This run uses the ASAP7 PDK with modified .lib files. The gates' delay, capacitance and power values were changed, so the results differ from those of the original ASAP7. The other PDK files (.lef, .gds, wire RC) are unchanged.

$ cat src/rtl/sram_arbiter.sv
// Arbitrates a FIFO of buffered writes and a single pending read onto one SRAM
// controller port; reads win unless queued writes have been passed over too often.
module sram_arbiter #(
  parameter int FIFO_AW      = 3,
  parameter int STARVE_LIMIT = 4
) (
  input  logic             clk,
  input  logic             reset,
  input  logic             wr_valid,
  input  logic [17:0]      wr_address,
  input  logic [15:0]      wr_data,
  output logic             wr_ready,
  input  logic             rd_req,
  input  logic [17:0]      rd_address,
  output logic [15:0]      rd_data,
  output logic             rd_valid,
  output logic             rd_busy,
  output logic [FIFO_AW:0] fifo_level,
  output logic             overflow,
  output logic             sram_write,
  output logic             sram_read,
  output logic [17:0]      sram_address,
  output logic [15:0]      sram_data_write,
  input  logic [15:0]      sram_data_read,
  input  logic             sram_ready
);
  localparam int DEPTH = 1 << FIFO_AW;
  localparam int PW    = FIFO_AW + 1;
  localparam int SW    = $clog2(STARVE_LIMIT + 1);
  localparam logic [SW-1:0] STARVE_MAX = SW'(STARVE_LIMIT);

  typedef enum logic [1:0] {
    ST_IDLE = 2'd0,
    ST_CMD  = 2'd1,
    ST_WAIT = 2'd2
  } state_t;

  state_t          state_q, state_d;
  logic [PW-1:0]   wptr_q, wptr_d, rptr_q, rptr_d;
  logic            rd_want_q, rd_want_d;
  logic            rd_busy_q, rd_busy_d;
  logic [17:0]     rd_addr_q, rd_addr_d;
  logic            op_rd_q, op_rd_d;
  logic [SW-1:0]   starve_q, starve_d;
  logic [17:0]     addr_q, addr_d;
  logic [15:0]     wdata_q, wdata_d;
  logic [15:0]     rd_data_q, rd_data_d;
  logic            rd_valid_q, rd_valid_d;
  logic            ovf_q, ovf_d;
  logic [33:0]     mem_q [DEPTH];

  logic            full_s, empty_s, push_s, grant_rd_s, grant_wr_s;
  logic [33:0]     head_s;

  // The extra pointer bit separates a full FIFO from an empty one.
  assign full_s  = (wptr_q[FIFO_AW] != rptr_q[FIFO_AW]) &&
                   (wptr_q[FIFO_AW-1:0] == rptr_q[FIFO_AW-1:0]);
  assign empty_s = (wptr_q == rptr_q);
  assign head_s  = mem_q[rptr_q[FIFO_AW-1:0]];
  assign push_s  = wr_valid && wr_ready;

  assign wr_ready        = !reset && !full_s;
  assign fifo_level      = wptr_q - rptr_q;
  assign rd_data         = rd_data_q;
  assign rd_valid        = rd_valid_q;
  assign rd_busy         = rd_busy_q;
  assign overflow        = ovf_q;
  assign sram_address    = addr_q;
  assign sram_data_write = wdata_q;
  assign sram_read       = (state_q == ST_CMD) && op_rd_q;
  assign sram_write      = (state_q == ST_CMD) && !op_rd_q;

  // Next-state logic for the FSM, FIFO pointers, read tracking and starve counter.
  always_comb begin
    state_d    = state_q;
    wptr_d     = wptr_q;
    rptr_d     = rptr_q;
    rd_want_d  = rd_want_q;
    rd_busy_d  = rd_busy_q;
    rd_addr_d  = rd_addr_q;
    op_rd_d    = op_rd_q;
    starve_d   = starve_q;
    addr_d     = addr_q;
    wdata_d    = wdata_q;
    rd_data_d  = rd_data_q;
    rd_valid_d = 1'b0;
    ovf_d      = ovf_q;
    grant_rd_s = 1'b0;
    grant_wr_s = 1'b0;

    case (state_q)
      ST_IDLE: begin
        if (sram_ready && (rd_want_q || !empty_s)) begin
          state_d = ST_CMD;
          if (rd_want_q && (empty_s || (starve_q < STARVE_MAX))) begin
            grant_rd_s = 1'b1;
          end else begin
            grant_wr_s = 1'b1;
          end
        end else begin
          state_d = ST_IDLE;
        end
      end
      ST_CMD: begin
        state_d = ST_WAIT;
      end
      ST_WAIT: begin
        if (sram_ready) begin
          state_d = ST_IDLE;
          if (op_rd_q) begin
            rd_data_d  = sram_data_read;
            rd_valid_d = 1'b1;
          end else begin
            rd_valid_d = 1'b0;
          end
        end else begin
          state_d = ST_WAIT;
        end
      end
      default: begin
        state_d = ST_IDLE;
      end
    endcase

    if (grant_rd_s) begin
      addr_d    = rd_addr_q;
      op_rd_d   = 1'b1;
      rd_want_d = 1'b0;
      starve_d  = empty_s ? {SW{1'b0}} : starve_q + SW'(1'b1);
    end else if (grant_wr_s) begin
      addr_d   = head_s[33:16];
      wdata_d  = head_s[15:0];
      op_rd_d  = 1'b0;
      starve_d = {SW{1'b0}};
      rptr_d   = rptr_q + PW'(1'b1);
    end else begin
      addr_d = addr_q;
    end

    // Busy covers acceptance through the rd_valid cycle, so these never collide.
    if (rd_req && !rd_busy_q) begin
      rd_want_d = 1'b1;
      rd_busy_d = 1'b1;
      rd_addr_d = rd_address;
    end else if (rd_valid_q) begin
      rd_busy_d = 1'b0;
    end else begin
      rd_busy_d = rd_busy_q;
    end

    if (push_s) begin
      wptr_d = wptr_q + PW'(1'b1);
    end else begin
      wptr_d = wptr_q;
    end

    if (wr_valid && !wr_ready) begin
      ovf_d = 1'b1;
    end else begin
      ovf_d = ovf_q;
    end
  end

  // Control and datapath registers.
  always_ff @(posedge clk or posedge reset) begin
    if (reset) begin
      state_q    <= ST_IDLE;
      wptr_q     <= {PW{1'b0}};
      rptr_q     <= {PW{1'b0}};
      rd_want_q  <= 1'b0;
      rd_busy_q  <= 1'b0;
      rd_addr_q  <= 18'h00000;
      op_rd_q    <= 1'b0;
      starve_q   <= {SW{1'b0}};
      addr_q     <= 18'h00000;
      wdata_q    <= 16'h0000;
      rd_data_q  <= 16'h0000;
      rd_valid_q <= 1'b0;
      ovf_q      <= 1'b0;
    end else begin
      state_q    <= state_d;
      wptr_q     <= wptr_d;
      rptr_q     <= rptr_d;
      rd_want_q  <= rd_want_d;
      rd_busy_q  <= rd_busy_d;
      rd_addr_q  <= rd_addr_d;
      op_rd_q    <= op_rd_d;
      starve_q   <= starve_d;
      addr_q     <= addr_d;
      wdata_q    <= wdata_d;
      rd_data_q  <= rd_data_d;
      rd_valid_q <= rd_valid_d;
      ovf_q      <= ovf_d;
    end
  end

  // FIFO storage; contents are meaningless once the pointers are reset.
  always_ff @(posedge clk) begin
    if (push_s) begin
      mem_q[wptr_q[FIFO_AW-1:0]] <= {wr_address, wr_data};
    end
  end

endmodule

$ cat config.mk
export PLATFORM = asap7
export DESIGN_NAME = sram_arbiter
export DESIGN_NICKNAME = d
export VERILOG_FILES = /design/src/rtl/sram_arbiter.sv
export SDC_FILE = /design/constraint.sdc
export NUM_CORES = 1
export LEC_CHECK = 0
export BUFFER_PORTS_ARGS = -buffer_cell BUFx3_ASAP7_75t_R
export CORE_ASPECT_RATIO = 1.4
export CORE_UTILIZATION = 42
export CORNER = WC
export DETAILED_ROUTE_END_ITERATION = 16
export PLACE_DENSITY = 0.72
export SETUP_SLACK_MARGIN = 40.0
export SLEW_MARGIN = 20
export SYNTH_ARGS = -nofsm -noshare
export SYNTH_HDL_FRONTEND = slang
export SYNTH_SLANG_ARGS = --single-unit
export WC_NLDM_LIB_FILES = /design/modified/asap7sc7p5t_AO_RVT_SS_nldm_211120.lib /design/modified/asap7sc7p5t_INVBUF_RVT_SS_nldm_220122.lib /design/modified/asap7sc7p5t_OA_RVT_SS_nldm_211120.lib /design/modified/asap7sc7p5t_SIMPLE_RVT_SS_nldm_211120.lib /design/modified/asap7sc7p5t_SEQ_RVT_SS_nldm_220123.lib
$ cat constraint.sdc
# times in ps, capacitances in fF
create_clock -name clk -period 2110 [get_ports clk]
set_clock_uncertainty 20 [all_clocks]
set_input_delay 211 -clock clk [delete_from_list [all_inputs] [get_ports clk]]
set_output_delay 211 -clock clk [all_outputs]
set_load 5 [all_outputs]
$ cat asap7_excerpts/config.mk
# From asap7/config.mk (excerpt)
# The design's config.mk overrides what is set with ?=.
export DONT_USE_CELLS          = *x1p*_ASAP7* *xp*_ASAP7*
export DONT_USE_CELLS          += SDF* ICG*
export IO_PLACER_H             ?= M4
export IO_PLACER_V             ?= M5
export MIN_ROUTING_LAYER       ?= M2
export MIN_CLK_ROUTING_LAYER   ?= M4
export MAX_ROUTING_LAYER       ?= M7
$ cat asap7_excerpts/tech.lef
# From asap7/lef/asap7_tech_1x_201209.lef (excerpt)
LAYER M1
  TYPE ROUTING ;
  DIRECTION VERTICAL ;
  PITCH 0.036 ;
  WIDTH 0.018 ;
END M1
LAYER M2
  TYPE ROUTING ;
  DIRECTION HORIZONTAL ;
  WIDTH 0.018 ;
  PITCH 0.045 0.036 ;
END M2
LAYER M3
  TYPE ROUTING ;
  DIRECTION VERTICAL ;
  PITCH 0.036 ;
  WIDTH 0.018 ;
END M3
LAYER M4
  TYPE ROUTING ;
  DIRECTION HORIZONTAL ;
  PITCH 0.048 ;
  WIDTH 0.024 ;
END M4
LAYER M5
  TYPE ROUTING ;
  DIRECTION VERTICAL ;
  PITCH 0.048 ;
  WIDTH 0.024 ;
END M5
LAYER M6
  TYPE ROUTING ;
  DIRECTION HORIZONTAL ;
  PITCH 0.064 ;
  WIDTH 0.032 ;
END M6
LAYER M7
  TYPE ROUTING ;
  DIRECTION VERTICAL ;
  PITCH 0.064 ;
  WIDTH 0.032 ;
  TYPE ROUTING ;
  DIRECTION VERTICAL ;
END M7
# From asap7/lef/asap7sc7p5t_28_R_1x_220121a.lef (excerpt)
SITE asap7sc7p5t
  CLASS CORE ;
  SIZE 0.054 BY 0.270 ;
END asap7sc7p5t
$ cat asap7_excerpts/setRC.tcl
# From asap7/setRC.tcl (excerpt)
# kohm/um and fF/um, for estimates until the routed wires are extracted.
set_layer_rc -layer M2 -resistance 4.62311E-02 -capacitance 1.84542E-01
set_layer_rc -layer M3 -resistance 3.63251E-02 -capacitance 1.53955E-01
set_layer_rc -layer M4 -resistance 2.03083E-02 -capacitance 1.89434E-01
set_layer_rc -layer M5 -resistance 1.93005E-02 -capacitance 1.71593E-01
set_layer_rc -layer M6 -resistance 1.18619E-02 -capacitance 1.76146E-01
set_layer_rc -layer M7 -resistance 1.25311E-02 -capacitance 1.47030E-01
set_wire_rc -signal -resistance 3.23151E-02 -capacitance 1.73323E-01
set_wire_rc -clock -resistance 5.13971E-02 -capacitance 1.44549E-01
$ cat asap7_excerpts/modified/cells.lib
/* modified .lib: these are not the original PDK's values */
/* An excerpt, not the whole library; the values are the modified ones that the flow read. Cells:
   for some kinds of gate, the type with the most instances after synthesis of run 1. Some cells of
   the worst setup path after synthesis of run 1 are included. Delay tables are given for some arcs
   of that path, cut to the rows and columns near its slews and loads. The other tables are samples,
   cut to their first index points. Units and nominal conditions, the same in each file, are given
   once. Other cells, attributes and tables are omitted. */
/* /design/modified/asap7sc7p5t_AO_RVT_SS_nldm_211120.lib (modified) */
library (asap7sc7p5t_AO_RVT_SS_nldm_211120) {
  delay_model : table_lookup;
  capacitive_load_unit (1,ff);
  leakage_power_unit : "1pW";
  time_unit : "1ps";
  voltage_unit : "1V";
  nom_voltage : 0.63;
  lu_table_template (delay_template_7x7_x1) {
    variable_1 : input_net_transition;
    variable_2 : total_output_net_capacitance;
  }
  cell (AO21x1_ASAP7_75t_R) {
    area : 0.08748;
    leakage_power () {
      value : 1659.39;
    }
    pin (Y) {
      direction : output;
      function : "(A1 * A2) + (B)";
      timing () {
        related_pin : "A2";
        timing_sense : positive_unate;
        timing_type : combinational;
        cell_rise (delay_template_7x7_x1) {
          index_1 ("40, 80, 160");
          index_2 ("0.72, 1.44");
          values ( \
            "27.8405, 32.0452", \
            "33.8518, 38.1361", \
            "42.5165, 46.9354" \
          );
        }
      }
    }
    pin (A1) {
      direction : input;
      capacitance : 0.591682;
    }
    pin (A2) {
      direction : input;
      capacitance : 0.60749;
    }
    pin (B) {
      direction : input;
      capacitance : 0.608512;
    }
  }
}
/* /design/modified/asap7sc7p5t_INVBUF_RVT_SS_nldm_220122.lib (modified) */
library (asap7sc7p5t_INVBUF_RVT_SS_nldm_211120) {
  lu_table_template (delay_template_7x7_x1) {
    variable_1 : input_net_transition;
    variable_2 : total_output_net_capacitance;
  }
  cell (BUFx2_ASAP7_75t_R) {
    area : 0.0729;
    leakage_power () {
      value : 2074.49;
    }
    pin (Y) {
      direction : output;
      function : "A";
      timing () {
        related_pin : "A";
        timing_sense : positive_unate;
        timing_type : combinational;
        cell_rise (delay_template_7x7_x1) {
          index_1 ("10, 20, 40, 80");
          index_2 ("2.88, 5.76, 11.52");
          values ( \
            "26.2492, 34.185, 49.7589", \
            "29.1914, 37.2171, 52.7299", \
            "34.8566, 42.8898, 58.3329", \
            "43.4393, 51.5777, 67.1297" \
          );
        }
      }
    }
    pin (A) {
      direction : input;
      capacitance : 0.673645;
    }
  }
  cell (BUFx3_ASAP7_75t_R) {
    area : 0.08748;
    pin (Y) {
      direction : output;
      function : "A";
      timing () {
        related_pin : "A";
        timing_sense : positive_unate;
        timing_type : combinational;
        cell_rise (delay_template_7x7_x1) {
          index_1 ("20, 40");
          index_2 ("5.76, 11.52, 23.04");
          values ( \
            "31.1847, 41.683, 62.2764", \
            "36.7609, 47.2518, 67.8729" \
          );
        }
      }
    }
    pin (A) {
      direction : input;
      capacitance : 0.78165;
    }
  }
  cell (INVx1_ASAP7_75t_R) {
    area : 0.04374;
    leakage_power () {
      value : 424.295;
    }
    pin (Y) {
      direction : output;
      function : "!A";
      timing () {
        related_pin : "A";
        timing_sense : negative_unate;
        timing_type : combinational;
        cell_rise (delay_template_7x7_x1) {
          index_1 ("5, 10");
          index_2 ("23.04, 46.08");
          values ( \
            "149.657, 293.821", \
            "151.382, 295.566" \
          );
        }
      }
    }
    pin (A) {
      direction : input;
      capacitance : 0.61928;
    }
  }
}
/* /design/modified/asap7sc7p5t_OA_RVT_SS_nldm_211120.lib (modified) */
library (asap7sc7p5t_OA_RVT_SS_nldm_211120) {
  lu_table_template (delay_template_7x7_x1) {
    variable_1 : input_net_transition;
    variable_2 : total_output_net_capacitance;
  }
  power_lut_template (power_template_7x7_x1) {
    variable_1 : input_transition_time;
    variable_2 : total_output_net_capacitance;
  }
  cell (OA21x2_ASAP7_75t_R) {
    area : 0.10206;
    leakage_power () {
      value : 1622.19;
    }
    pin (Y) {
      direction : output;
      function : "(A1 * B) + (A2 * B)";
      timing () {
        related_pin : "A1";
        timing_sense : positive_unate;
        timing_type : combinational;
        cell_rise (delay_template_7x7_x1) {
          index_1 ("5, 10, 20");
          index_2 ("1.44, 2.88, 5.76");
          values ( \
            "41.0683, 48.9593, 62.7322", \
            "43.1506, 51.0525, 64.8298", \
            "47.8458, 55.71, 69.4978" \
          );
        }
      }
      internal_power () {
        related_pin : "B";
        when : "(!A1 * A2)";
        rise_power (power_template_7x7_x1) {
          index_1 ("5, 10, 20");
          index_2 ("1.44, 2.88, 5.76");
          values ( \
            "0.18308, 0.191122, 0.198616", \
            "0.180518, 0.188277, 0.1959", \
            "0.176192, 0.183218, 0.19083" \
          );
        }
      }
    }
    pin (A1) {
      direction : input;
      capacitance : 0.723337;
    }
    pin (A2) {
      direction : input;
      capacitance : 0.765523;
    }
    pin (B) {
      direction : input;
      capacitance : 0.749567;
    }
  }
}
/* /design/modified/asap7sc7p5t_SIMPLE_RVT_SS_nldm_211120.lib (modified) */
library (asap7sc7p5t_SIMPLE_RVT_SS_nldm_211120) {
  lu_table_template (delay_template_7x7_x1) {
    variable_1 : input_net_transition;
    variable_2 : total_output_net_capacitance;
  }
  power_lut_template (power_template_7x7_x1) {
    variable_1 : input_transition_time;
    variable_2 : total_output_net_capacitance;
  }
  cell (AND3x1_ASAP7_75t_R) {
    area : 0.08748;
    leakage_power () {
      value : 799.134;
    }
    pin (Y) {
      direction : output;
      function : "(A * B * C)";
      timing () {
        related_pin : "B";
        timing_sense : positive_unate;
        timing_type : combinational;
        cell_rise (delay_template_7x7_x1) {
          index_1 ("160, 320");
          index_2 ("0.72, 1.44");
          values ( \
            "73.9622, 81.596", \
            "94.1382, 102.455" \
          );
        }
      }
    }
    pin (A) {
      direction : input;
      capacitance : 0.713268;
    }
    pin (B) {
      direction : input;
      capacitance : 0.664473;
    }
    pin (C) {
      direction : input;
      capacitance : 0.663446;
    }
  }
  cell (AND4x1_ASAP7_75t_R) {
    area : 0.10206;
    pin (Y) {
      direction : output;
      function : "(A * B * C * D)";
      timing () {
        related_pin : "D";
        timing_sense : positive_unate;
        timing_type : combinational;
        cell_rise (delay_template_7x7_x1) {
          index_1 ("20, 40, 80");
          index_2 ("0.72, 1.44, 2.88");
          values ( \
            "56.178, 64.0653, 77.3559", \
            "60.247, 68.0927, 81.3432", \
            "66.7786, 74.8927, 88.3876" \
          );
        }
      }
    }
    pin (A) {
      direction : input;
      capacitance : 0.718979;
    }
    pin (B) {
      direction : input;
      capacitance : 0.664223;
    }
    pin (C) {
      direction : input;
      capacitance : 0.659502;
    }
    pin (D) {
      direction : input;
      capacitance : 0.684425;
    }
  }
  cell (FAx1_ASAP7_75t_R) {
    area : 0.20412;
    leakage_power () {
      value : 1552;
    }
    pin (CON) {
      direction : output;
      function : "(!A * !B) + (!A * !CI) + (!B * !CI)";
      timing () {
        related_pin : "A";
        timing_sense : negative_unate;
        timing_type : combinational;
        cell_rise (delay_template_7x7_x1) {
          index_1 ("5, 10");
          index_2 ("0.72, 1.44");
          values ( \
            "31.0558, 40.9908", \
            "32.8699, 42.8353" \
          );
        }
      }
    }
    pin (SN) {
      direction : output;
      function : "(A * B * !CI) + (A * !B * CI) + (!A * B * CI) + (!A * !B * !CI)";
    }
    pin (A) {
      direction : input;
      capacitance : 2.11859;
    }
    pin (B) {
      direction : input;
      capacitance : 2.31811;
    }
    pin (CI) {
      direction : input;
      capacitance : 1.75909;
    }
  }
  cell (NAND2x1_ASAP7_75t_R) {
    area : 0.08748;
    leakage_power () {
      value : 642.537;
    }
    pin (Y) {
      direction : output;
      function : "(!A) + (!B)";
      timing () {
        related_pin : "A";
        timing_sense : negative_unate;
        timing_type : combinational;
        cell_rise (delay_template_7x7_x1) {
          index_1 ("5, 10, 20");
          index_2 ("0.72, 1.44, 2.88");
          values ( \
            "15.0962, 19.883, 29.2549", \
            "16.7544, 21.5823, 30.9931", \
            "20.3222, 25.1208, 34.5319" \
          );
        }
      }
      internal_power () {
        related_pin : "B";
        rise_power (power_template_7x7_x1) {
          index_1 ("5, 10, 20");
          index_2 ("0.72, 1.44, 2.88");
          values ( \
            "0.139351, 0.143709, 0.14688", \
            "0.133628, 0.139085, 0.142865", \
            "0.129183, 0.132127, 0.137638" \
          );
        }
      }
    }
    pin (A) {
      direction : input;
      capacitance : 1.23936;
    }
    pin (B) {
      direction : input;
      capacitance : 1.23875;
    }
  }
  cell (NOR2x1_ASAP7_75t_R) {
    area : 0.08748;
    leakage_power () {
      value : 1136.13;
    }
    pin (Y) {
      direction : output;
      function : "(!A * !B)";
      timing () {
        related_pin : "A";
        timing_sense : negative_unate;
        timing_type : combinational;
        cell_rise (delay_template_7x7_x1) {
          index_1 ("5, 10");
          index_2 ("0.72, 1.44, 2.88");
          values ( \
            "13.5264, 18.037, 26.9597", \
            "15.1095, 19.6536, 28.613" \
          );
        }
      }
    }
    pin (A) {
      direction : input;
      capacitance : 1.17526;
    }
    pin (B) {
      direction : input;
      capacitance : 1.19457;
    }
  }
  cell (OR3x1_ASAP7_75t_R) {
    area : 0.08748;
    leakage_power () {
      value : 973.409;
    }
    pin (Y) {
      direction : output;
      function : "(A) + (B) + (C)";
      timing () {
        related_pin : "A";
        timing_sense : positive_unate;
        timing_type : combinational;
        cell_rise (delay_template_7x7_x1) {
          index_1 ("5, 10");
          index_2 ("0.72, 1.44, 2.88");
          values ( \
            "26.5661, 33.2962, 46.1926", \
            "28.9745, 35.7377, 48.6948" \
          );
        }
      }
    }
    pin (A) {
      direction : input;
      capacitance : 0.818277;
    }
    pin (B) {
      direction : input;
      capacitance : 0.761245;
    }
    pin (C) {
      direction : input;
      capacitance : 0.762022;
    }
  }
  cell (TIEHIx1_ASAP7_75t_R) {
    area : 0.04374;
    leakage_power () {
      value : 0.756108;
    }
    pin (H) {
      direction : output;
      function : "1";
    }
  }
  cell (XNOR2x2_ASAP7_75t_R) {
    area : 0.16038;
    leakage_power () {
      value : 1967.98;
    }
    pin (Y) {
      direction : output;
      function : "(A * B) + (!A * !B)";
      timing () {
        related_pin : "A";
        timing_sense : positive_unate;
        timing_type : combinational;
        when : "B";
        cell_rise (delay_template_7x7_x1) {
          index_1 ("5, 10, 20");
          index_2 ("1.44, 2.88, 5.76");
          values ( \
            "36.093, 42.754, 54.263", \
            "37.5909, 44.2542, 55.7644", \
            "40.5431, 47.1942, 58.7079" \
          );
        }
      }
    }
    pin (A) {
      direction : input;
      capacitance : 1.25405;
    }
    pin (B) {
      direction : input;
      capacitance : 1.19372;
    }
  }
}
/* /design/modified/asap7sc7p5t_SEQ_RVT_SS_nldm_220123.lib (modified) */
library (asap7sc7p5t_SEQ_RVT_SS_nldm_220123) {
  lu_table_template (delay_template_7x7) {
    variable_1 : input_net_transition;
    variable_2 : total_output_net_capacitance;
  }
  power_lut_template (passive_power_template_7x1) {
    variable_1 : input_transition_time;
  }
  cell (DFFHQNx1_ASAP7_75t_R) {
    area : 0.2916;
    leakage_power () {
      value : 1825.98;
    }
    pin (QN) {
      direction : output;
      function : "IQN";
      timing () {
        related_pin : "CLK";
        timing_sense : non_unate;
        timing_type : rising_edge;
        cell_rise (delay_template_7x7) {
          index_1 ("5, 10, 20");
          index_2 ("0.72, 1.44");
          values ( \
            "50.9812, 56.6357", \
            "52.3184, 57.969", \
            "55.0417, 60.6887" \
          );
        }
      }
    }
    pin (CLK) {
      direction : input;
      capacitance : 0.576163;
      internal_power () {
        when : "(!D * !QN)";
        fall_power (passive_power_template_7x1) {
          index_1 ("5, 10, 20");
          values ( \
            "0.437763, 0.435723, 0.431749" \
          );
        }
      }
    }
    pin (D) {
      direction : input;
      capacitance : 0.676897;
    }
    ff (IQN,IQNN) {
      clocked_on : "CLK";
      next_state : "!D";
    }
  }
}
(results with the modified .lib)
## Word level (Yosys, flattened, before mapping)

Memories as Yosys holds them, arrays and structs flattened.
Index checks and enable logic that the tools add are counted.

- Register bits: 86
- RAM bits: 272
- Logic and storage cells: 73
- Memories kept: 1

- Add/subtract/negate cells: 4
- Magnitude comparators: 1
- Equal/unequal tests: 5
- Muxes and demuxes: 25
- Bitwise gates (word level): 1
- Reduce and logical (&&, ||, !) cells: 23

Memories:

| memory | depth | bits a word | read ports | clocked after memory_dff | wr ports | RTL line | text |
|---|---|---|---|---|---|---|---|
| mem_q | 8 | 34 | 1 | 0 | 1 | 50 | `logic [33:0] mem_q [DEPTH];` |

Operator list:

| operator | count |
|---|---|
| 18-bit 2-to-1 mux | 2 |
| 1-bit 2-to-1 mux | 18 |
| 1-bit logical AND | 9 |
| 3-bit 2-to-1 mux | 3 |
| 4-bit by 1-bit adder with 4-bit output, second input constant | 2 |
| 1-bit logical NOT | 6 |
| 2-bit one-hot mux with 3 select lines | 1 |
| 2-bit nonzero test | 3 |
| 4-bit == test | 1 |
| 4-bit subtractor | 1 |
| 3-bit by 1-bit adder with 3-bit output, second input constant | 1 |
| 3-bit == test | 1 |
| 3-bit < comparator, second input constant | 1 |
| 3-bit AND reduction | 1 |
| 2-bit by 1-bit == test with 1-bit output, second input constant | 1 |
| 2-bit == test, second input constant | 1 |
| 2-bit logical NOT | 1 |
| 1-bit logical OR | 2 |
| 2-bit 2-to-1 mux | 1 |
| 2-bit AND reduction | 1 |
| 1-bit inequality test | 1 |
| 1-bit inverter | 1 |

## Longest topological paths before layout

Gate-level depths: netlist of run 1.

- Depth in word-level cells: 8
- Mapped depth: 8
- Mapped depth without buffers: 6

## Worst setup path before layout of run 1

OpenSTA, ideal clock, no wires.

- Path type: in2reg
- From: input reset
- To: memory mem_q[0][10]
- Arrival: 1137.6 ps
- Required time: 2068.9 ps
- Setup slack: 931.3 ps
- Stages: 7
- Path buffers: 3
- Cell sequence: INVx1 > AND3x1 > AND4x1 > BUFx2 > BUFx3 > BUFx2 > AO21x1

- Word-level cells in the longest chain between the ends: 5

RTL lines:

| element | RTL line | text |
|---|---|---|
| start: declaration | 8 | `input logic reset,` |
| 1-bit logical NOT (no source line) | - |  |
| 1-bit logical AND | 62 | `assign wr_ready = !reset && !full_s;` |
| 1-bit logical AND | 60 | `assign push_s = wr_valid && wr_ready;` |
| 1-bit 2-to-1 mux | 199 | `if (push_s) begin` |
| 1-bit 2-to-1 mux (implied by the code) | 200 | `mem_q[wptr_q[FIFO_AW-1:0]] <= {wr_address, wr_data};` |
| end: declaration | 50 |  |

No other way between the ends.

## Final worst setup path of run 1

- From: register rptr_q[1]
- To: output fifo_level[3]

- Word-level cells in the longest chain between the ends: 1

RTL lines:

| element | RTL line | text |
|---|---|---|
| start: declaration | 39 | `logic [PW-1:0] wptr_q, wptr_d, rptr_q, rptr_d;` |
| start signal: assignment | 169 | `rptr_q <= {PW{1'b0}};` |
| start signal: assignment | 183 | `rptr_q <= rptr_d;` |
| 4-bit subtractor | 63 | `assign fifo_level = wptr_q - rptr_q;` |
| end: declaration | 18 | `output logic [FIFO_AW:0] fifo_level,` |

No other way between the ends.

## Cells and area after synthesis of run 1, for the excerpt's cell types

Cells by type:

| cell type | count | area of all instances (um2) |
|---|---|---|
| NAND2x1 | 327 | 28.606 |
| DFFHQNx1 | 272 | 79.315 |
| INVx1 | 207 | 9.054 |
| OA21x2 | 205 | 20.922 |
| AO21x1 | 122 | 10.673 |
| NOR2x1 | 103 | 9.010 |
| BUFx2 | 98 | 7.144 |
| OR3x1 | 34 | 2.974 |
| AND3x1 | 25 | 2.187 |
| BUFx3 | 24 | 2.100 |
| XNOR2x2 | 10 | 1.604 |
| AND4x1 | 4 | 0.408 |
| FAx1 | 2 | 0.408 |
| TIEHIx1 | 1 | 0.044 |
| types not in the excerpt (16) | 328 | 60.405 |
| all cells | 1762 | 234.855 |

## Cell delays on the worst setup path before layout of run 1

OpenSTA, ideal clock, no wires.

- Path type: in2reg
- Arrival at the input port: 211.0 ps

Arcs:

| cell type | arc | edges | input slew (ps) | fanout | load capacitance (fF) | arc delay (ps) |
|---|---|---|---|---|---|---|
| INVx1 | A -> Y | fall -> rise | 0.0 | 90 | 80.72 | 508.8 |
| AND3x1 | B -> Y | rise -> rise | 1118.8 | 2 | 1.37 | 205.4 |
| AND4x1 | D -> Y | rise -> rise | 66.0 | 1 | 0.67 | 64.0 |
| BUFx2 | A -> Y | rise -> rise | 28.4 | 5 | 3.48 | 33.2 |
| BUFx3 | A -> Y | rise -> rise | 25.5 | 10 | 10.90 | 42.1 |
| BUFx2 | A -> Y | rise -> rise | 47.6 | 10 | 6.07 | 45.4 |
| AO21x1 | A2 -> Y | rise -> rise | 40.6 | 1 | 0.68 | 27.7 |

- Arrival: 1137.6 ps
- Required time: 2068.9 ps
- Setup slack: 931.3 ps

(results with the modified .lib)
==> summary.txt, run 1 <==
Detailed routing
  • DR WL/cell: 2.157 microns
  • Final antenna-violating net count: 0
  • DRC: 0
  • Drt via density: 7.155
  • Via count: 15230
  • Final WL: 4592 microns
  • TritonRoute pass-1 iters: 4
  • DRT iter0 DRCs: 364

Clocking
  • Post CTS Setup Buffer Count: 0
  • Reg clk slew, reported paths: 26 ps
  • Root buffer cell: BUFx8
  • Htree depth: 1
  • Worst-case clock buffer depth: 3
  • Hold-fix buffers, CTS: 0
  • Latest clock arrival within the worst-skew pair: 115 ps
  • CTS Buf Count: 17
  • Total clock sinks: 358
  • CTS tree: done
  • Cts repair resizes: 0

Global routing
  • Largest net degree at the start of global routing: 84
  • First-pass GRT wire length: 7114 microns
  • GRT Util Overall: 8.193%
  • Vias in the first global route: 13700
  • Overflow after GRT: 0

Floorplan
  • Initial core utilization: 42.38%
  • Rows: 103
  • Die Span X: 21.99 microns
  • Die height: 29.98 microns
  • Die area: 659.1 sq um
  • Core footprint: 554.1 sq um
  • Io pins: 133

Logic synthesis
  • Post-synth top area cell: DFFHQNx1
  • Largest cells by area after synthesis: DFFHQNx1, DFFASRHQNx1, NAND2x1
  • Post-synthesis sequential area ratio: 47.65%
  • Share of the synthesized area in the top cell type: 33.77%
  • Ys Warns: 1
  • Count leader, synth: NAND2x1
  • Top cells by count, synth: NAND2x1, DFFHQNx1, INVx1
  • Post-Syn Area: 234.9 sq um
  • Cell count after synthesis: 1762
  • Ys async rst share: 24.02%
  • #FFs+latches synth: 358
  • Avg Cell Area, Syn: 0.1333 sq um
  • Top FF cell, synth: DFFHQNx1
  • Netlist cell types: 30

STA
  • Peak Freq: 1213 MHz
  • Unrepaired setup endpoints after global routing: no
  • Period Utilization, post-route: 39.07%
  • Final setup TNS: 0 ps
  • Max-slew violation count: 0
  • Fin. Hold Viols: 0
  • Tmin final: 824.4 ps
  • Final setup viols: 0
  • Slew HR: 22.01%
  • Measured slew at the worst slew-check pin: 249.6 ps

Status
  • Run status: finished clean

Setup path
  • R2R Path Start: rptr_q[0]$_DFFE_PP0P_
  • Setup crit end kind: output pin
  • Crit path kind: reg2out
  • R2R setup slack: 1350 ps
  • Crit path max fanout: 47
  • R2R Path End: sram_address[7]$_DFFE_PP0P_
  • Path depth of the worst reg2reg path: 7
  • Crit path max-delay cell type: DFFASRHQNx1
  • Arr. time, crit path: 593 ps
  • Crit-path most repeated cell: FAx1
  • Required @ worst endpoint: 1879 ps
  • Largest stage delay, worst path: 105 ps
  • Critical path startpoint category: flip-flop
  • Cell chain of the critical path: INVx4, FAx1, FAx1, XNOR2x2, BUFx3

Placed design
  • Hpwl dp: 2786 microns
  • Placer Congestion: 0.5470
  • Buffers on Ports: 132

Power
  • PD cells: 3553 mW/mm^2
  • VDD IR max: 1.557 mV
  • P_leak: 1976 nW

Final layout
  • Share of cells above drive strength 1: 30.27%
  • Final net count: 1987
  • Layout Utilization: 46.93%
  • Antenna diodes: 0
  • Area grow syn2layout: 10.72%

Worst hold path
  • Worst hold start: overflow$_DFFE_PP0P_
  • Worst Hold End: overflow$_DFFE_PP0P_
  • Hold path cells: 1
  • Worst min path class: reg2reg

Job
  • Maxcap violations: 0
==> sequential cells by signal, summed over array words and instances (netlist names), 2 cells and up <==
signal,flops
sram_data_write,16
rd_data,16
mem_q,272
wptr_q,4
sram_address,18
rptr_q,4
state_q,2
rd_addr_q,18
starve_q,3
==> cell families after synthesis <==
family,count (synthesis),share of synthesized area (%)
compound gates,507,22.51
xor+xnor,15,1.024
fa+ha+maj,2,0.1738
buf+inv,332,7.890
flops,358,47.65
other cells,1,0.01862
simple gates,547,20.73
==> worst max path at each step <==
stage | from | to | slack (ps)
detailed placement | rptr_q[0]$_DFFE_PP0P_ | sram_address[4]$_DFFE_PP0P_ | 1360
global placement | rptr_q[0]$_DFFE_PP0P_ | sram_address[6]$_DFFE_PP0P_ | 1366
floorplan | reset | mem_q[0][10]$_DFFE_PP_ | 931
finish | rptr_q[1]$_DFFE_PP0P_ | fifo_level[3] | 1286
CTS | rptr_q[1]$_DFFE_PP0P_ | fifo_level[3] | 1274
global route | rptr_q[1]$_DFFE_PP0P_ | fifo_level[3] | 1259
==> stage by stage <==
step           cell area, sq um  std cells  total power, mW  hold WS [ps]  setup WS (ps)
4_1_cts                   255.4       2113           0.9167         53.27           1274
6_report                  260.0       2129           0.9240         52.66           1286
3_3_place_gp              248.9       2083           0.8153         52.73           1366
2_1_floorplan             238.6       1847           0.7623         50.41          931.3
5_1_grt                   260.0       2129           0.9534         55.15           1259
3_5_place_dp              248.9       2083           0.8201         53.67           1360
==> cells in the final DEF, fill, tap and decap left out, drive strengths merged, types with 19 or more instances in the layout <==
cell,instances
AND3,25
AO21,122
AO22,19
BUF,188
DFFASRHQN,86
DFFHQN,272
INV,219
NAND2,328
NOR2,103
OA21,205
OA211,136
OAI21,23
OR3,34
TIEHI,86
==> area by class of cell <==
type | count | area, sq um
Fill cell | 2645 | 294.1
Clock inverter | 11 | 1.196
Clock buffer | 19 | 5.336
Tap cell | 206 | 6.007
Inverter | 209 | 9.273
Sequential cell | 358 | 111.9
Tie cell | 86 | 3.762
Multi-Input combinational cell | 1071 | 104.4
Timing Repair Buffer | 169 | 18.18
==> power by group <==
group | switching (mW) | internal, mW | total (mW)
combinational | 0.218 | 0.237 | 0.456
sequential | 0.0728 | 0.295 | 0.369
clock | 0.0642 | 0.0344 | 0.0987
total | 0.355 | 0.567 | 0.924
==> worst max-delay path: cells and delay by family (launching register included) <==
kind | cells | cell delay (ps)
flops | 1 | 105
buf+inv | 2 | 133
fa+ha+maj | 2 | 159
xor+xnor | 1 | 81
==> routing by layer <==
layer / global-route usage, % / vias to the layer above / routed length (microns) / part of all wire (%)
M7: 0 / - / 0 / 0
M6: 0 / 0 / 0 / 0
M5: 1.678 / 0 / 110 / 2.4
M4: 1.929 / 76 / 458 / 10
M3: 16.95 / 725 / 2206 / 48
M2: 19.33 / 8454 / 1816 / 40
M1: - / 5979 / - / -
No activity file was read; power rests on OpenSTA's default activity.
==> inputs of run 2 (changes only) <==
--- a/config.mk
+++ b/config.mk
@@ -5,6 +5,7 @@
 export SDC_FILE = /design/constraint.sdc
 export NUM_CORES = 1
 export LEC_CHECK = 0
+export ABC_AREA = 1
 export BUFFER_PORTS_ARGS = -buffer_cell BUFx3_ASAP7_75t_R
 export CORE_ASPECT_RATIO = 1.4
 export CORE_UTILIZATION = 42
==> constraint.sdc (replaced) <==
# times in ps, capacitances in fF
create_clock -name clk -period 810 [get_ports clk]
set_clock_uncertainty 20 [all_clocks]
set_input_delay 81 -clock clk [delete_from_list [all_inputs] [get_ports clk]]
set_output_delay 81 -clock clk [all_outputs]
set_load 5 [all_outputs]
(results with the modified .lib)
==> run 2 against run 1 <==
Compared with the run above: critical endpoint is now wptr_q[1]$_DFFE_PP0P_; clock-buffer cell count rose by 5; combinational power rose to 3.0 times the previous value; hold slack lost 46 ps; power grew to 2.8 times the previous value; the run now ends with max-slew violations unresolved.
==> summary.txt, run 2 <==
Clocking
  • Latest clock arrival within the worst-skew pair: 114 ps (about the same)
  • Post CTS Setup Buffer Count: 0 (unchanged)
  • Htree depth: 1 (unchanged)
  • CTS Buf Count: 18 (+1)
  • Worst-case clock buffer depth: 3 (unchanged)
  • Total clock sinks: 358 (unchanged)
  • Cts repair resizes: 0 (unchanged)
  • CTS tree: done
  • Reg clk slew, reported paths: 24 ps (-2 ps)
  • Root buffer cell: BUFx8

Final layout
  • Final net count: 2323 (+17%)
  • Fin cells: 2479 (+16%)
  • Commonest non-fill, non-tap cell in the layout: AOI21x1
  • Area grow syn2layout: 9.900%
  • Antenna diodes: 0 (unchanged)
  • Most frequent cells in the layout: AOI21x1, INVx1, DFFHQNx1
  • Share of cells above drive strength 1: 14.79% (-15 points)
  • Post-route cell area: 294.4 sq um (+13%)
  • Largest register FFs: 272 (unchanged)

Logic synthesis
  • Share of the synthesized area in the top cell type: 30.44% (-3.3 points)
  • Avg Cell Area, Syn: 0.1305 sq um (-2.1%)
  • Ys Warns: 1 (unchanged)
  • Largest cells by area after synthesis: AOI21x1, DFFHQNx1, DFFASRHQNx1
  • Post-synthesis sequential area ratio: 41.78% (-5.9 points)
  • Top FF cell, synth: DFFHQNx1
  • Ys async rst share: 24.02% (unchanged)
  • Cell count after synthesis: 2052 (+16%)
  • Top cells by count, synth: AOI21x1, INVx1, DFFHQNx1
  • Netlist cell types: 28 (-6.7%)
  • Post-Syn Area: 267.9 sq um (+14%)
  • #FFs+latches synth: 358 (unchanged)
  • Count leader, synth: AOI21x1
  • Post-synth top area cell: AOI21x1

Power
  • Pwr Total: 2.556 mW (+180%)
  • VDD IR max: 4.081 mV (+160%)
  • P_leak: 2279 nW (+15%)
  • PD cells: 8683 mW/mm^2 (+140%)

Global routing
  • GR Layer Usage M2: 21.02% (+1.7 points)
  • Vias in the first global route: 16990 (+24%)
  • M4 Resource Use GR: 1.311% (-0.62 points)
  • M3 global-route usage: 22.41% (+5.5 points)
  • GRT Util Overall: 9.606% (+1.4 points)
  • First-pass GRT wire length: 9186 microns (+29%)
  • Largest net degree at the start of global routing: 72 (-14%)
  • Gr busiest metal: M3
  • Overflow after GRT: 0 (unchanged)

Setup path
  • Setup crit end kind: flip-flop
  • Crit path max fanout: 69 (+47%)
  • Crit path kind: reg2reg
  • Arr. time, crit path: 824 ps (+231 ps)
  • Required @ worst endpoint: 879 ps (-1000 ps)
  • Critical path startpoint category: flip-flop

Status
  • Failing checks: max-slew violations
  • Run status: finished with violations

Detailed routing
  • DRC: 0 (unchanged)
  • DR WL/cell: 2.395 microns (+11%)
  • Final antenna-violating net count: 0 (unchanged)
  • TritonRoute pass-1 iters: 3 (-1)
  • DRT iter0 DRCs: 333 (-8.5%)
  • Final WL: 5936 microns (+29%)
  • Via count: 18340 (+20%)
  • Drt via density: 7.396 (+3.4%)

STA
  • Max-slew violation count: 48 (+48)
  • Peak Freq: 1325 MHz
  • Final setup TNS: 0 ps (unchanged)
  • Final setup viols: 0 (unchanged)
  • Unrepaired setup endpoints after global routing: no
  • Tmin final: 755.0 ps
  • Measured slew at the worst slew-check pin: 426.1 ps (+176.6 ps)
  • Fin Hold WS: 6.260 ps (-46.40 ps)
  • Slew HR: -33.17% (-55 points)
  • Fin. Hold Viols: 0 (unchanged)
  • Period Utilization, post-route: 93.21%

Placed design
  • Hpwl dp: 3719 microns (+33%)
  • Buffers on Ports: 132 (unchanged)
  • Inst Count DP: 2379 (+14%)
  • Area after DPL: 282.1 sq um (+13%)
  • Placer Congestion: 0.5444 (-0.48%)

Floorplan
  • Die height: 31.88 microns (+6.3%)
  • Die Span X: 23.34 microns (+6.2%)
  • Die area: 744.3 sq um (+13%)
  • Io pins: 133 (unchanged)
  • Initial core utilization: 42.39% (about the same)
  • Rows: 110 (+6.8%)
  • Core footprint: 631.9 sq um (+14%)

Job
  • Maxcap violations: 0 (unchanged)

Worst hold path
  • Worst min path class: in2reg
==> run 2: stage by stage <==
step | setup WS (ps) | util [%]
finish | 55.01 | 46.59
detailed placement | 163.8 | 44.64
floorplan | 202.1 | -
global placement | 175.4 | 44.57
global route | 89.43 | 46.59
CTS | 101.5 | 46.59
==> run 2: final cells by class <==
class	count	area, sq um
fillers	3004	337.5
multi-input cells	1114	125.1
flip-flops and latches	358	111.9
repair buffers	245	21.01
inverters	425	18.90
clock buffers	24	6.576
well taps	220	6.415
tie cells	86	3.762
clock inverters	7	0.7144
==> run 2: worst max-delay path, cell delays in order, from the launching register on <==
cell	delay [ps]
DFFASRHQNx1	134
NOR2x1	29
INVx1	26
AOI22x1	44
AOI21x1	58
NAND2x2	95
NOR2x2	37
BUFx6f	46
XOR2x2	115
==> run 2: final timing paths <==
path / startpoint / endpoint / slack (ps) / depth (start not counted)
min in group asynchronous: reset / rptr_q[3]$_DFFE_PP0P_ / 9 / 2
hold reg to reg: mem_q[6][11]$_DFFE_PP_ / mem_q[6][11]$_DFFE_PP_ / 52 / 3
hold / removal: sram_ready / state_q[1]$_DFF_PP0_ / 6 / 4
max in group asynchronous: reset / rd_data[11]$_DFFE_PP0P_ / 591 / 3
setup / recovery: wptr_q[0]$_DFFE_PP0P_ / wptr_q[1]$_DFFE_PP0P_ / 55 / 8
setup reg to reg: wptr_q[0]$_DFFE_PP0P_ / wptr_q[1]$_DFFE_PP0P_ / 55 / 8
==> run 2: layer usage <==
layer	routed length, microns	vias up	share of wire [%]
M1	-	6933	-
M5	103	0	1.7
M7	0	-	0
M6	0	0	0
M3	3268	942	55
M2	2045	10380	34
M4	519	83	8.7
==> run 2: what timing repair did <==
action,CTS,global route
endpoints found under the hold margin,35,0
endpoints found under the setup margin,0,0
hold buffers,69,0
==> run 2: report_power, final <==
group / internal (mW) / switching (mW)
Clock: 0.105 / 0.167
Combinational: 0.496 / 0.893
Sequential: 0.766 / 0.127
==> run 2: cells by family (layout without fill, tap and decap cells) <==
| family | after synthesis | after routing | synth area share, % |
|---|---|---|---|
| compound gates | 931 | 931 | 40.17 |
| simple gates | 170 | 170 | 5.720 |
| buf+inv | 579 | 701 | 11.50 |
| other cells | 1 | 86 | 0.01633 |
| flops | 358 | 358 | 41.78 |
| xor+xnor | 11 | 11 | 0.6586 |
| fa+ha+maj | 2 | 2 | 0.1524 |
==> inputs of run 3 (changes only) <==
==> constraint.sdc (replaced) <==
# times in ps, capacitances in fF
create_clock -name clk -period 720 [get_ports clk]
set_clock_uncertainty 20 [all_clocks]
set_input_delay 72 -clock clk [delete_from_list [all_inputs] [get_ports clk]]
set_output_delay 72 -clock clk [all_outputs]
set_load 5 [all_outputs]
(results with the modified .lib)
==> run 3 against run 2 <==
Compared with the run above: the flow now finishes without violations; core utilization rose by 0.053 points; hold slack worse by 2.0 ps; via count decreased by 0.55%; combinational power rose by 13%; critical path type unchanged.
==> summary.txt, run 3 (synthesized netlist as in run 2, its figures left out) <==
Status
  • Run status: finished clean

Final layout
  • Share of cells above drive strength 1: 14.98% (+0.19 points)
  • Largest register FFs: 272 (unchanged)
  • Antenna diodes: 0 (unchanged)
  • Layout fillers: 3029 (+0.83%)
  • Fin cells: 2483 (+0.16%)
  • Area grow syn2layout: 10.03%
  • Most frequent cells in the layout: AOI21x1, INVx1, DFFHQNx1
  • Final net count: 2326 (+0.13%)
  • Commonest non-fill, non-tap cell in the layout: AOI21x1

Global routing
  • M3 global-route usage: 22.68% (+0.27 points)
  • Largest net degree at the start of global routing: 72 (unchanged)
  • M4 Resource Use GR: 1.727% (+0.42 points)
  • Gr busiest metal: M3
  • Overflow after GRT: 0 (unchanged)
  • GRT Util Overall: 9.664% (+0.058 points)
  • First-pass GRT wire length: 9234 microns (+0.52%)
  • GR Layer Usage M2: 20.22% (-0.80 points)
  • Vias in the first global route: 17260 (+1.6%)

Clocking
  • Htree depth: 1 (unchanged)
  • Latest clock arrival within the worst-skew pair: 115 ps (about the same)
  • Reg clk slew, reported paths: 29 ps (+4 ps)
  • CTS tree: done
  • Cts repair resizes: 0 (unchanged)
  • Root buffer cell: BUFx8
  • Worst-case clock buffer depth: 3 (unchanged)
  • CTS Buf Count: 18 (unchanged)
  • Total clock sinks: 358 (unchanged)

STA
  • Measured slew at the worst slew-check pin: 275.3 ps (-150.8 ps)
  • Slew HR: 13.97% (+47 points)
  • Tmin final: 634.8 ps (-120.2 ps)
  • Final setup viols: 0 (unchanged)
  • Unrepaired setup endpoints after global routing: no
  • Final setup TNS: 0 ps (unchanged)
  • Peak Freq: 1575 MHz (+19%)
  • Final Worst Setup Slack: 85.18 ps (+30.17 ps)
  • Period Utilization, post-route: 88.17% (-5.0 points)
  • Fin. Hold Viols: 0 (unchanged)
  • Max-slew violation count: 0 (-100%)

Placed design
  • Buffers on Ports: 132 (unchanged)
  • Placer Congestion: 0.5474 (+0.55%)
  • Hpwl dp: 3585 microns (-3.6%)
  • Pre-CTS WS: 129.5 ps (-34.28 ps)
  • Inst Count DP: 2378 (-0.042%)

Setup path
  • Cell chain of the critical path: NOR2x1, INVx1, AOI22x1, AOI21x1, NAND2x2, INVx11, BUFx3, AOI21x1, AOI21x1
  • Cell family with most CP delay: buffers and inverters
  • Required @ worst endpoint: 787 ps (-93 ps)
  • Critical path startpoint category: flip-flop
  • Buf/Inv on CP: 3 (+1)
  • Crit path kind: reg2reg
  • Crit-path most repeated cell: AOI21x1
  • Arr. time, crit path: 701 ps (-123 ps)
  • Crit path max-delay cell type: DFFASRHQNx1
  • R2R setup slack: 85 ps (+30 ps)
  • Crit path max fanout: 57 (-17%)
  • Largest stage delay, worst path: 112 ps (-22 ps)
  • Setup crit end kind: flip-flop

Floorplan
  • Io pins: 133 (unchanged)
  • Die area: 744.3 sq um (unchanged)
  • Die height: 31.88 microns (unchanged)
  • Rows: 110 (unchanged)
  • Die Span X: 23.34 microns (unchanged)
  • Initial core utilization: 42.39% (unchanged)
  • Core footprint: 631.9 sq um (unchanged)

Detailed routing
  • DRC: 0 (unchanged)
  • Final antenna-violating net count: 0 (unchanged)
  • M3 wire length: 3274 microns (+0.18%)
  • Final WL: 5954 microns (+0.30%)
  • DRT iter0 DRCs: 281 (-16%)
  • M2 WL: 2007 microns (-1.9%)
  • DR WL/cell: 2.398 microns (+0.14%)
  • M4 routed WL: 534 microns (+2.9%)
  • Via count: 18240 (-0.55%)
  • TritonRoute pass-1 iters: 4 (+1)
  • Drt via density: 7.344 (-0.71%)

Worst hold path
  • Worst min path class: in2reg

Power
  • VDD IR max: 4.444 mV (+8.9%)
  • PD cells: 9752 mW/mm^2 (+12%)
  • P_leak: 2301 nW (+0.93%)

Job
  • Maxcap violations: 0 (unchanged)
-- run 3: cell types whose count changed in the layout (fill, tap and decap cells not counted), moves of 5 or more --
cell    delta
BUFx3      +6
BUFx6f     +5
BUFx2      -9
INVx3      +5
-- run 3: worst paths after layout --
kind                                       start                     end  depth (start not counted)
min reg2reg                mem_q[7][2]$_DFFE_PP_   mem_q[7][2]$_DFFE_PP_                          3
min                            sram_data_read[6]  rd_data[6]$_DFFE_PP0P_                          4
max reg2reg                rptr_q[1]$_DFFE_PP0P_  mem_q[6][12]$_DFFE_PP_                          9
max in group asynchronous                  reset  rd_data[7]$_DFFE_PP0P_                          3
min in group asynchronous                  reset    overflow$_DFFE_PP0P_                          2
max                        rptr_q[1]$_DFFE_PP0P_  mem_q[6][12]$_DFFE_PP_                          9
-- run 3: layout make-up --
cell class | instances | area [sq um] | area share [%]
sequential | 358 | 111.9 | 37.97
timing repair buffer | 248 | 21.77 | 7.386
tap | 220 | 6.415 | 2.177
inverter | 425 | 18.90 | 6.411
clock buffer | 23 | 6.182 | 2.097
tie | 86 | 3.762 | 1.276
clock inverter | 9 | 0.6853 | 0.2325
multi-input combinational | 1114 | 125.1 | 42.45
-- run 3: where the power goes --
part           total, mW  internal [mW]  switching, mW
clock              0.302          0.112          0.190
combinational       1.57          0.561           1.01
sequential          1.00          0.862          0.140
total               2.87           1.53           1.34
-- run 3: repair_timing --
action	in CTS	in global routing
setup buffers	0	0
endpoints found under the hold margin	35	1
hold buffers	70	1
-- run 3: worst min-delay path: stages --
cell and delay (ps):
BUFx2 20, BUFx3 20, BUFx2 21, AO21x1 25
-- run 3: through the flow --
stage	hold WS [ps]	util (%)	power (mW)	area, sq um
5_1_grt	0.09505	46.64	2.983	294.7
4_1_cts	2.688	46.56	2.878	294.2
3_3_place_gp	51.25	44.66	2.554	282.2
6_report	4.298	46.64	2.874	294.7
2_1_floorplan	50.37	-	2.370	271.6
3_5_place_dp	52.46	44.66	2.580	282.2
-- run 3: metal layers --
| metal | up-vias | part of all wire [%] |
|---|---|---|
| M1 | 6940 | - |
| M2 | 10290 | 34 |
| M3 | 911 | 55 |
| M4 | 99 | 9.0 |
| M5 | 0 | 2.3 |
| M6 | 0 | 0 |
| M7 | - | 0 |
